### src/rtl/sent_param_report_pkg.sv
// Shared definitions for the SENT parameter report path: payload word layout,
// FSM encoding, frame/counter sizing and the word packing helper.
package sent_param_report_pkg;

  localparam int unsigned FRAME_WORDS = 4;
  localparam int unsigned DROP_CNT_W  = 16;
  localparam int unsigned WORD_CNT_W  = $clog2(FRAME_WORDS);

  // Word 0 field offsets
  localparam int unsigned W0_ID_LSB      = 16;
  localparam int unsigned W0_CH_LSB      = 8;
  // Word 1 field offsets
  localparam int unsigned W1_CTICK_LSB   = 24;
  localparam int unsigned W1_LTICK_LSB   = 16;
  localparam int unsigned W1_PMODE_LSB   = 8;
  localparam int unsigned W1_PLEN_HI_LSB = 0;
  // Word 2 field offsets
  localparam int unsigned W2_PLEN_LO_LSB = 24;
  localparam int unsigned W2_CRC_BIT     = 16;
  localparam int unsigned W2_STATUS_LSB  = 8;
  localparam int unsigned W2_DLEN_LSB    = 0;
  // Word 3 field offsets
  localparam int unsigned W3_DATA_LSB    = 8;
  localparam int unsigned W3_SEQ_LSB     = 0;

  typedef enum logic [0:0] {
    ST_IDLE = 1'b0,
    ST_SEND = 1'b1
  } state_t;

  typedef struct packed {
    logic [7:0]  channel;
    logic [7:0]  ctick_len;
    logic [7:0]  ltick_len;
    logic [1:0]  pause_mode;
    logic [15:0] pause_len;
    logic        crc_mode;
    logic [3:0]  status_nibble;
    logic [2:0]  data_len;
    logic [23:0] data_nibble;
  } rpt_fields_t;

  // Builds one payload word; bits not owned by a field stay zero.
  function automatic logic [31:0] pack_word(input rpt_fields_t f,
                                            input logic [15:0] id,
                                            input logic [7:0]  seq,
                                            input logic [WORD_CNT_W-1:0] idx);
    logic [31:0] w;
    w = '0;
    case (idx)
      2'd0: begin
        w[W0_ID_LSB +: 16] = id;
        w[W0_CH_LSB +: 8]  = f.channel;
      end
      2'd1: begin
        w[W1_CTICK_LSB +: 8]   = f.ctick_len;
        w[W1_LTICK_LSB +: 8]   = f.ltick_len;
        w[W1_PMODE_LSB +: 2]   = f.pause_mode;
        w[W1_PLEN_HI_LSB +: 8] = f.pause_len[15:8];
      end
      2'd2: begin
        w[W2_PLEN_LO_LSB +: 8] = f.pause_len[7:0];
        w[W2_CRC_BIT]          = f.crc_mode;
        w[W2_STATUS_LSB +: 4]  = f.status_nibble;
        w[W2_DLEN_LSB +: 3]    = f.data_len;
      end
      default: begin
        w[W3_DATA_LSB +: 24] = f.data_nibble;
        w[W3_SEQ_LSB +: 8]   = seq;
      end
    endcase
    return w;
  endfunction

endpackage

### src/rtl/sent_param_slot.sv
// One-deep pending request buffer with overwrite detection and a saturating
// drop counter.
module sent_param_slot
  import sent_param_report_pkg::*;
(
  input  logic                  clk,
  input  logic                  rst_n,
  input  logic                  wr_en,
  input  rpt_fields_t           wr_data,
  input  logic                  rd_en,
  output logic                  pend_vld,
  output rpt_fields_t           pend_data,
  output logic [DROP_CNT_W-1:0] drop_cnt
);

  logic drop;

  // A write into an occupied slot that is not being drained this cycle loses the old entry.
  assign drop = wr_en && pend_vld && !rd_en;

  // Slot contents and occupancy; a write wins over a simultaneous read.
  always_ff @(posedge clk or negedge rst_n) begin
    if (!rst_n) begin
      pend_vld  <= 1'b0;
      pend_data <= '0;
    end else begin
      if (wr_en) begin
        pend_data <= wr_data;
        pend_vld  <= 1'b1;
      end else if (rd_en) begin
        pend_vld  <= 1'b0;
      end
    end
  end

  // Saturating count of overwritten requests.
  always_ff @(posedge clk or negedge rst_n) begin
    if (!rst_n) begin
      drop_cnt <= '0;
    end else if (drop && (drop_cnt != '1)) begin
      drop_cnt <= drop_cnt + DROP_CNT_W'(1);
    end
  end

endmodule

### src/rtl/sent_param_report.sv
// Packs a SENT channel parameter set into a 4-word UDP payload and streams it
// on the user UDP transmit AXI-Stream port.
module sent_param_report
  import sent_param_report_pkg::*;
#(
  parameter int unsigned ID_SENT_PARAM = 2
) (
  input  logic        clk,
  input  logic        rst_n,
  input  logic        rpt_vld,
  input  logic [7:0]  rpt_channel,
  input  logic [7:0]  rpt_ctick_len,
  input  logic [7:0]  rpt_ltick_len,
  input  logic [1:0]  rpt_pause_mode,
  input  logic [15:0] rpt_pause_len,
  input  logic        rpt_crc_mode,
  input  logic [3:0]  rpt_status_nibble,
  input  logic [2:0]  rpt_data_len,
  input  logic [23:0] rpt_data_nibble,
  output logic [31:0] tx_axis_udp_tdata,
  output logic        tx_axis_udp_tvalid,
  output logic        tx_axis_udp_tlast,
  input  logic        tx_axis_udp_tready,
  output logic        rpt_busy,
  output logic [15:0] rpt_drop_cnt
);

  localparam logic [15:0]           FRAME_ID  = 16'(ID_SENT_PARAM);
  localparam logic [WORD_CNT_W-1:0] LAST_WORD = WORD_CNT_W'(FRAME_WORDS - 1);

  rpt_fields_t             req;
  rpt_fields_t             pend;
  rpt_fields_t             frame;
  logic                    pend_vld;
  logic                    consume;
  state_t                  state;
  logic [WORD_CNT_W-1:0]   word_cnt;
  logic [7:0]              seq;

  // Gather the request inputs into one record for the slot.
  always_comb begin
    req               = '0;
    req.channel       = rpt_channel;
    req.ctick_len     = rpt_ctick_len;
    req.ltick_len     = rpt_ltick_len;
    req.pause_mode    = rpt_pause_mode;
    req.pause_len     = rpt_pause_len;
    req.crc_mode      = rpt_crc_mode;
    req.status_nibble = rpt_status_nibble;
    req.data_len      = rpt_data_len;
    req.data_nibble   = rpt_data_nibble;
  end

  assign consume = (state == ST_IDLE) && pend_vld;

  sent_param_slot u_slot (
    .clk       (clk),
    .rst_n     (rst_n),
    .wr_en     (rpt_vld),
    .wr_data   (req),
    .rd_en     (consume),
    .pend_vld  (pend_vld),
    .pend_data (pend),
    .drop_cnt  (rpt_drop_cnt)
  );

  // Frame FSM: latch the pending entry, then stream it one word per handshake.
  always_ff @(posedge clk or negedge rst_n) begin
    if (!rst_n) begin
      state    <= ST_IDLE;
      word_cnt <= '0;
      seq      <= '0;
      frame    <= '0;
    end else begin
      unique case (state)
        ST_IDLE: begin
          if (pend_vld) begin
            frame    <= pend;
            word_cnt <= '0;
            state    <= ST_SEND;
          end
        end
        ST_SEND: begin
          if (tx_axis_udp_tready) begin
            word_cnt <= word_cnt + WORD_CNT_W'(1);
            if (word_cnt == LAST_WORD) begin
              seq   <= seq + 8'd1;
              state <= ST_IDLE;
            end
          end
        end
        default: state <= ST_IDLE;
      endcase
    end
  end

  // Output word mux; outputs are decoded from registered state so they are
  // stable under backpressure and drop as soon as reset asserts.
  always_comb begin
    tx_axis_udp_tvalid = (state == ST_SEND);
    tx_axis_udp_tlast  = tx_axis_udp_tvalid && (word_cnt == LAST_WORD);
    rpt_busy           = tx_axis_udp_tvalid;
    tx_axis_udp_tdata  = '0;
    if (tx_axis_udp_tvalid) begin
      tx_axis_udp_tdata = pack_word(frame, FRAME_ID, seq, word_cnt);
    end
  end

endmodule

### config.mk
export PLATFORM = asap7
export DESIGN_NAME = sent_param_report
export DESIGN_NICKNAME = d
export VERILOG_FILES = /design/src/rtl/sent_param_report_pkg.sv /design/src/rtl/sent_param_slot.sv /design/src/rtl/sent_param_report.sv
export SDC_FILE = /design/constraint.sdc
export NUM_CORES = 1
export LEC_CHECK = 0
export BUFFER_PORTS_ARGS = -buffer_cell BUFx2_ASAP7_75t_R
export CAP_MARGIN = 0
export CORE_MARGIN = 2.5
export CORE_UTILIZATION = 58
export CORNER = WC
export DETAILED_ROUTE_END_ITERATION = 16
export PLACE_DENSITY_LB_ADDON = 0.1
export SLEW_MARGIN = 10
export SYNTH_ARGS = -nofsm -noshare
export SYNTH_HDL_FRONTEND = slang
export SYNTH_SLANG_ARGS = --single-unit
### constraint.sdc
# times in ps, capacitances in fF
create_clock -name clk -period 600 [get_ports clk]
set_input_delay 90 -clock clk [delete_from_list [all_inputs] [get_ports clk]]
set_output_delay 90 -clock clk [all_outputs]
set_load 5 [all_outputs]
==> results of run 1 <==
-- worst min path at each step --
stage	startpoint	end	slack, ps	cells past startpoint
after CTS	rpt_pause_len[9]	u_slot.pend_data[41]	11	3
final	rst_n	u_slot.pend_data[12]	6	2
after floorplan	rst_n	frame[0]	62	0
after global routing	rst_n	u_slot.pend_data[12]	7	2
after detailed placement	frame[0]	frame[0]	84	1
after global placement	frame[18]	frame[18]	84	1
-- logic make-up after synthesis --
family          Yosys count  share of synthesized area
buf+inv                  91                     0.0478
flops                   176                      0.559
simple gates            237                      0.178
other cells               1                   0.000367
xor+xnor                 18                     0.0246
compound gates          213                      0.190
-- synth_stat cells --
cell type,instances,share of area
NOR3x1,1,0.0013
AO221x1,2,0.0024
XNOR2x1,3,0.0044
BUFx2,54,0.033
BUFx3,1,0.00073
TIEHIx1,1,0.00037
AND3x1,77,0.056
AND2x2,17,0.012
DFFASRHQNx1,176,0.56
OR2x4,1,0.00098
AOI21x1,78,0.076
NAND2x1,14,0.010
OAI21x1,4,0.0039
BUFx6f,1,0.0012
XNOR2x2,10,0.013
NOR2x1,90,0.066
OR2x2,4,0.0029
OR5x1,3,0.0029
OA211x2,9,0.0088
OR4x2,3,0.0029
XOR2x2,5,0.0067
OAI22x1,18,0.022
OR4x1,8,0.0068
OR5x2,1,0.0011
OR3x1,17,0.012
INVx1,35,0.013
AO21x1,85,0.062
OA21x2,17,0.015
AND4x1,1,0.00086
-- report_power, final --
| part | internal [W] | switching, W | total (W) |
|---|---|---|---|
| Sequential | 0.000382 | 0.0000903 | 0.000473 |
| Combinational | 0.000223 | 0.000294 | 0.000517 |
| Clock | 0.000120 | 0.000103 | 0.000223 |
-- flip-flops by register name, indices dropped and copies added (netlist names) --
register and cells:
word_cnt 2, frame 74, rpt_busy 1, u_slot.drop_cnt 16, seq 8, u_slot.pend_vld 1
u_slot.pend_data 74
-- metrics by stage --
step	power, W	util	TNS, ps	hold WS (ps)
2_1_floorplan	0.000861	-	0	61.8
3_3_place_gp	0.000974	0.683	0	83.6
3_5_place_dp	0.000979	0.683	0	83.7
4_1_cts	0.00121	0.740	0	10.9
5_1_grt	0.00125	0.741	-0.0990	7.08
6_report	0.00121	0.741	0	6.20
-- area by class of cell --
class / instances / area, sq um / area share
Sequential cell: 176 / 66.7 / 0.450
Multi-Input combinational cell: 469 / 47.0 / 0.317
Timing Repair Buffer: 220 / 16.8 / 0.113
Tie cell: 176 / 7.70 / 0.0519
Clock buffer: 23 / 4.24 / 0.0286
Tap cell: 104 / 3.03 / 0.0204
Inverter: 35 / 1.59 / 0.0107
Clock inverter: 9 / 1.28 / 0.00865
-- layer usage --
metal / routed length, microns / vias up / GRT usage / part of all wire
M7: 0 / - / 0 / 0
M3: 1250 / 603 / 0.159 / 0.48
M4: 297 / 90 / 0.0313 / 0.11
M5: 120 / 0 / 0.0265 / 0.046
M1: - / 3041 / - / -
M2: 935 / 4671 / 0.195 / 0.36
M6: 0 / 0 / 0 / 0
-- repair_timing --
action	CTS	global route
setup buffers	4	0
resized for setup	4	4
endpoints found under the hold margin	150	0
hold buffers	74	0
cloned	0	1
setup endpoints to repair	32	25
pin swaps	0	2
-- layout by cell type, fill, tap and decap left out, types with 2 or more instances in the layout --
cell            n
AND2x2         17
AND3x1         77
AO21x1         85
AO221x1         2
AOI21x1        78
BUFx10         17
BUFx2         209
BUFx3           3
BUFx5           6
BUFx6f          2
BUFx8           4
CKINVDCx5p33    2
DFFASRHQNx1   176
INVx1          32
INVx2           2
INVx3           3
INVx5           4
NAND2x1        12
NAND2x2         2
NOR2x1         90
OA211x2         9
OA21x2         17
OAI21x1         4
OAI22x1        18
OR2x2           4
OR3x1          16
OR3x2           2
OR4x1           8
OR4x2           3
OR5x1           3
TIEHIx1       176
XNOR2x1         3
XNOR2x2        10
XOR2x2          5
==> impl_metrics.tcl, run 1 <==
set metrics [dict create \
    yosysWarningCount 1 \
    period_needed_ps 582 \
    io_buffers 128 \
    crit_end "tx_axis_udp_tdata[8]" \
    layout-drive-gt1-share 0.294 \
    fp.dieArea_sq_um 374 \
    coreArea_sq_um 200 \
    fin_area_sq_um 148 \
    cts_root_buf "BUFx4" \
    cp_max_fo 29 \
    ant_nets 0 \
    startpoint "rpt_busy" \
    io_pins 129 \
    power_density_nw_per_um2 8170 \
    die_x_microns 19.3 \
    grtUsageTotal 0.0838 \
    fin_ws_ps 18.1 \
    ys_types 29 \
    num_vias 8405 \
    synth_seq_cells 176 \
    n_antenna_cell 0 \
    end_kind "primary output" \
    cap_viol_max_count 0 \
    ys_seq_area_frac 0.559 \
    cts_buffers 17 \
    clk_path_buf_depth 2 \
    clkLatencyLatePin_ps 126 \
    p_leak_nw 1320 \
    peakVddDrop_v 0.00350 \
    max_clock_freq_mhz 1720 \
    critPathBufInv 2 \
    r2r_start "word_cnt[1]" \
    syn_area_sq_um 119 \
    start_kind "flip-flop" \
    cp.depth 4 \
    cts_tree "done" \
    drc 0 \
    wl_per_cell_microns 2.15 \
    start_util 0.596 \
    routed_wl_microns 2610 \
    h-tree-depth 4 \
    drv_slew 0 \
    max_slew_margin 0.241 \
    place.gp.congestion 0.543 \
    setup_viol 0 \
    finalCritPeriodShare 0.970 \
    dpl.hpwl_microns 1830 \
    drtIter0Drc 231 \
    grt_pass1_wl_microns 4010 \
    r2r_setup_slack_ps 92 \
    critPathKind "flip-flop to primary output" \
    grt_overflow 0 \
    syn_to_final_growth_pct 24.4 \
    finClkSkew_ps 8.68 \
    timing.rr.end "seq[7]" \
    dieHeight_microns 19.3 \
    cpPeakStageDelay_ps 146 \
    worstPathArrival_ps 492 \
    syn_area_per_cell_sq_um 0.162 \
    path_cells "BUFx5 > AO221x1 > AOI21x1 > BUFx2" \
    post-place-ws_ps 41.9 \
    r2r_cells 5 \
    layout.cells.non_filler 1212 \
    dr.pass1.iters 6 \
    hold_class "input port to asynchronous set/reset pin" \
    worst_pin_slew_ps 243 \
    cts.sinks 176 \
    path_delay_family "flip-flops" \
    grt_max_degree 89 \
    rows 52 \
    synthCells 736 \
    dp.cells 1101 \
    path_clk_slew_ps 26 \
    worstPathRequired_ps 510 \
    place_area_sq_um 137 \
    hold_violations 0 \
    finalNetCount 1173 \
    grt_pass1_vias 7378 \
    fillers 1053 \
    outcome "finished clean" \
    cpMaxStageDelayCell "DFFASRHQNx1" \
    vias_per_cell 6.93 \
]
Note: power is estimated with default switching activity, not from simulation.
==> run 2: changes to the inputs <==
==> constraint.sdc (replaced) <==
# times in ps, capacitances in fF
create_clock -name clk -period 560 [get_ports clk]
set_input_delay 84 -clock clk [delete_from_list [all_inputs] [get_ports clk]]
set_output_delay 84 -clock clk [all_outputs]
set_load 5 [all_outputs]
==> run 2 against run 1 <==
The flow now finishes with violations (hold timing). Largest cell class unchanged. Sequential share of layout area fell by 0.48 points. Critical path type unchanged. First-iteration DRC count rose by 27%. Via count rose by 1.7%.
==> impl_metrics.tcl, run 2 (synthesis results as in run 1) <==
set metrics [dict create \
    end_kind "primary output" \
    power_density_nw_per_um2 8890 \
    seq_area_sq_um 66.7 \
    num_vias 8550 \
    grt_overflow 0 \
    routed_wl_microns 2670 \
    finalCritPeriodShare 0.975 \
    place.gp.congestion 0.562 \
    coreArea_sq_um 200 \
    io_buffers 128 \
    clk_path_buf_depth 2 \
    n_antenna_cell 0 \
    layout-drive-gt1-share 0.302 \
    cts_buffers 17 \
    fillers 1012 \
    io_pins 129 \
    hold_class "input port to asynchronous set/reset pin" \
    cap_viol_max_count 0 \
    start_kind "flip-flop" \
    final_common_cell "BUFx2" \
    hold_violations 2 \
    clkLatencyLatePin_ps 126 \
    multiInputGateArea_sq_um 47.1 \
    final_cell_mix "BUFx2, DFFASRHQNx1, TIEHIx1, NOR2x1, AO21x1" \
    largestRegisters "frame (74), u_slot.pend_data (74), u_slot.drop_cnt (16)" \
    grt_pass1_vias 7443 \
    worst_pin_slew_ps 220 \
    cp_max_fo 8 \
    setup_viol 0 \
    finClkSkew_ps 9.22 \
    worstPathRequired_ps 476 \
    dr.pass1.iters 4 \
    rsz0062_at_grt "yes" \
    cts_tree "done" \
    outcome "complete, but fails checks" \
    finalNetCount 1184 \
    drc 0 \
    post-place-ws_ps 53.9 \
    ant_nets 0 \
    h-tree-depth 4 \
    wl_m4_microns 308 \
    wl_per_cell_microns 2.18 \
    syn_to_final_growth_pct 25.8 \
    grt_max_degree 95 \
    drtIter0Drc 293 \
    path_clk_slew_ps 26 \
    rows 52 \
    wl_m2_microns 936 \
    dieHeight_microns 19.3 \
    whs_ps -1.48 \
    failed_checks "hold timing" \
    critPathKind "flip-flop to primary output" \
    worstPathArrival_ps 462 \
    drv_slew 0 \
    fp.dieArea_sq_um 374 \
    dpl.hpwl_microns 1890 \
    die_x_microns 19.3 \
    fin_ws_ps 14.0 \
    max_clock_freq_mhz 1830 \
    start_util 0.596 \
    cts.sinks 176 \
    grt_pass1_wl_microns 4020 \
    vias_per_cell 6.99 \
    cts_root_buf "BUFx4" \
    p_leak_nw 1360 \
    finalPower_w 0.00133 \
    period_needed_ps 546 \
    max_slew_margin 0.312 \
    dr_wl_m3_microns 1290 \
    grtUsageTotal 0.0840 \
    peakVddDrop_v 0.00345 \
]
run 2: final cells by class:
class / count / share of cell area
Sequential cell: 176 / 0.445
Multi-Input combinational cell: 469 / 0.314
Timing Repair Buffer: 231 / 0.122
Tie cell: 176 / 0.0513
Clock buffer: 21 / 0.0273
Tap cell: 104 / 0.0202
Inverter: 35 / 0.0108
Clock inverter: 11 / 0.00923
run 2: final timing paths:
path                             startpoint                     to  slack, ps  cells after the start
min                                   rst_n   u_slot.pend_data[12]         -1                      2
min reg2reg                       frame[39]              frame[39]         83                      1
max in group asynchronous             rst_n   u_slot.pend_data[36]        357                      3
min in group clk           rpt_ctick_len[6]   u_slot.pend_data[64]         10                      3
max reg2reg                        rpt_busy    u_slot.drop_cnt[14]        108                      5
max                             word_cnt[0]  tx_axis_udp_tdata[24]         14                      7
run 2: metrics by stage:
step                      TNS, ps   util  area [sq um]  std cells  hold WS, ps
after floorplan                 0      -           127        911         55.8
after global placement          0  0.684           137       1103         83.3
after detailed placement        0  0.684           137       1103         84.1
after CTS                   -2.30  0.743           149       1216         7.49
after global routing        -8.76  0.749           150       1223         2.55
final                           0  0.749           150       1223        -1.48
run 2: critical path, stage by stage, from the launching register on:
cell	delay [ps]
DFFASRHQNx1	88
BUFx6f	37
BUFx12f	28
BUFx2	30
NAND2x1	15
OA211x2	57
OA21x2	39
BUFx2	42
run 2: power breakdown:
group          switching (W)  leakage, nW  internal [W]  total [W]
clock               0.000115          104      0.000129   0.000244
combinational       0.000323          820      0.000261   0.000585
sequential         0.0000948          440      0.000410   0.000505
total               0.000533         1360      0.000799    0.00133
run 2: what timing repair did:
action                                  CTS  global route
endpoints found under the setup margin   33            23
cloned                                    1             1
setup buffers                             6             6
hold endpoints to repair                164             0
pin swaps                                 1             4
resized for setup                        18            19
hold buffers                             74             0
run 2: routing by layer:
layer	GRT usage	vias up
M7	0	-
M6	0	0
M5	0.0291	2
M4	0.0319	98
M3	0.162	604
M2	0.190	4782
M1	-	3064
==> run 3: changes to the inputs <==
==> constraint.sdc (replaced) <==
# times in ps, capacitances in fF
create_clock -name clk -period 560 [get_ports clk]
set_input_delay 0 -clock clk [delete_from_list [all_inputs] [get_ports clk]]
set_output_delay 0 -clock clk [all_outputs]
set_load 5 [all_outputs]
==> run 3 against run 2 <==
The run still ends with hold timing unresolved. Wire length up 17%. Flip-flop and latch count is the same. Clock-buffer cell count is the same. Register-to-register slack improved by 4 ps. Via count is 15% higher.
==> impl_metrics.tcl, run 3 (synthesis results as in run 1) <==
set metrics [dict create \
    grtUsageTotal 0.0907 \
    place_area_sq_um 137 \
    coreArea_sq_um 200 \
    drc 0 \
    final_common_cell "BUFx2" \
    p_leak_nw 1590 \
    fin_ws_ps 18.6 \
    start_kind "flip-flop" \
    power_density_nw_per_um2 7920 \
    largestRegisters "frame (74), u_slot.pend_data (74), u_slot.drop_cnt (16)" \
    dr.pass1.iters 4 \
    start_util 0.596 \
    peakVddDrop_v 0.00298 \
    wl_per_cell_microns 2.10 \
    cp_max_fo 33 \
    finClkSkew_ps 11.1 \
    grt_max_degree 86 \
    failed_checks "hold timing" \
    h-tree-depth 4 \
    path_cells "BUFx3 > INVx2 > NAND2x2 > BUFx6f > NOR2x1 > OA21x2 > BUFx2" \
    hold_violations 10 \
    critPathKind "flip-flop to primary output" \
    setup_tns_ps 0 \
    max_slew_margin 0.276 \
    finalCritPeriodShare 0.967 \
    path_delay_family "buffers and inverters" \
    hold_class "input port to asynchronous set/reset pin" \
    grt_overflow 0 \
    routed_wl_microns 3120 \
    layout-drive-gt1-share 0.431 \
    worstPathArrival_ps 541 \
    rows 52 \
    cap_viol_max_count 0 \
    cpMaxStageDelayCell "DFFASRHQNx1" \
    drtIter0Drc 311 \
    ant_nets 0 \
    outcome "complete, but fails checks" \
    grt_pass1_wl_microns 4340 \
    clk_path_buf_depth 2 \
    worst_pin_slew_ps 232 \
    fin_area_sq_um 168 \
    place.gp.congestion 0.551 \
    whs_ps -4.77 \
    cp.depth 7 \
    r2r_setup_slack_ps 111 \
    n_antenna_cell 0 \
    finalPower_w 0.00133 \
    drv_slew 0 \
    end_kind "primary output" \
    r2r_start "u_slot.drop_cnt[2]" \
    die_x_microns 19.3 \
    io_buffers 128 \
    post-place-ws_ps 67.1 \
    dr_wl_m3_microns 1650 \
    setup_viol 0 \
    cts_buffers 17 \
    clkLatencyLatePin_ps 129 \
    wl_m4_microns 366 \
    r2r_cells 4 \
    vias_per_cell 6.62 \
    io_pins 129 \
    cts_root_buf "BUFx4" \
    max_clock_freq_mhz 1850 \
    syn_to_final_growth_pct 40.8 \
    fp.dieArea_sq_um 374 \
    dieHeight_microns 19.3 \
    num_vias 9820 \
    critPathBufInv 4 \
    grt_pass1_vias 8299 \
    final_cell_mix "BUFx2, DFFASRHQNx1, TIEHIx1, NOR2x1, AO21x1" \
    cts_tree "done" \
    wl_m2_microns 978 \
    cts.sinks 176 \
    worstPathRequired_ps 560 \
    period_needed_ps 541 \
    cpPeakStageDelay_ps 87 \
    dpl.hpwl_microns 1850 \
    finalNetCount 1445 \
    path_clk_slew_ps 26 \
    timing.rr.end "u_slot.drop_cnt[14]" \
]
-- run 3: cell type report --
class | count | area, sq um
repair buffers | 493 | 37.0
clock inverters | 10 | 1.15
flip-flops and latches | 176 | 66.7
clock buffers | 21 | 3.92
tie cells | 176 | 7.70
inverters | 35 | 1.57
well taps | 104 | 3.03
multi-input cells | 468 | 46.9
fillers | 821 | 32.2
-- run 3: routing by layer --
metal,track usage,part of all wire,up-vias
M1,-,-,3582
M3,0.189,0.53,780
M6,0,0,0
M2,0.197,0.31,5344
M7,0,0,-
M4,0.0309,0.12,114
M5,0.0243,0.038,0
-- run 3: worst reg2reg max path, stage delays in order, from the launching register on --
cell	delay [ps]
DFFASRHQNx1	117
OR4x1	78
OR4x1	109
OR5x1	91
XNOR2x1	21
-- run 3: how the worst max path moves through the flow --
stage / start / to / slack, ps
2_1_floorplan: word_cnt[1] / seq[7] / 122
3_3_place_gp: word_cnt[0] / tx_axis_udp_tdata[24] / 75
3_5_place_dp: word_cnt[0] / tx_axis_udp_tdata[27] / 67
4_1_cts: word_cnt[0] / tx_axis_udp_tdata[27] / 12
5_1_grt: word_cnt[0] / tx_axis_udp_tdata[28] / -1
6_report: word_cnt[0] / tx_axis_udp_tdata[28] / 19
-- run 3: timing repair --
action | in CTS | in global routing
setup buffers | 2 | 2
hold buffers | 228 | 113
endpoints found under the hold margin | 165 | 80
setup endpoints to repair | 21 | 10
pin swaps | 0 | 1
-- run 3: power breakdown --
part / internal (W) / total [W] / switching, W
sequential: 0.000410 / 0.000504 / 0.0000942
clock: 0.000121 / 0.000232 / 0.000111
combinational: 0.000263 / 0.000594 / 0.000329
-- run 3: through the flow --
step                      hold slack [ps]  instances   util
final                               -4.77       1483  0.839
after global routing                -2.80       1483  0.839
after CTS                           -68.2       1366  0.794
after detailed placement             32.8       1105  0.684
after global placement               31.7       1105  0.684
after floorplan                     -28.2        911      -
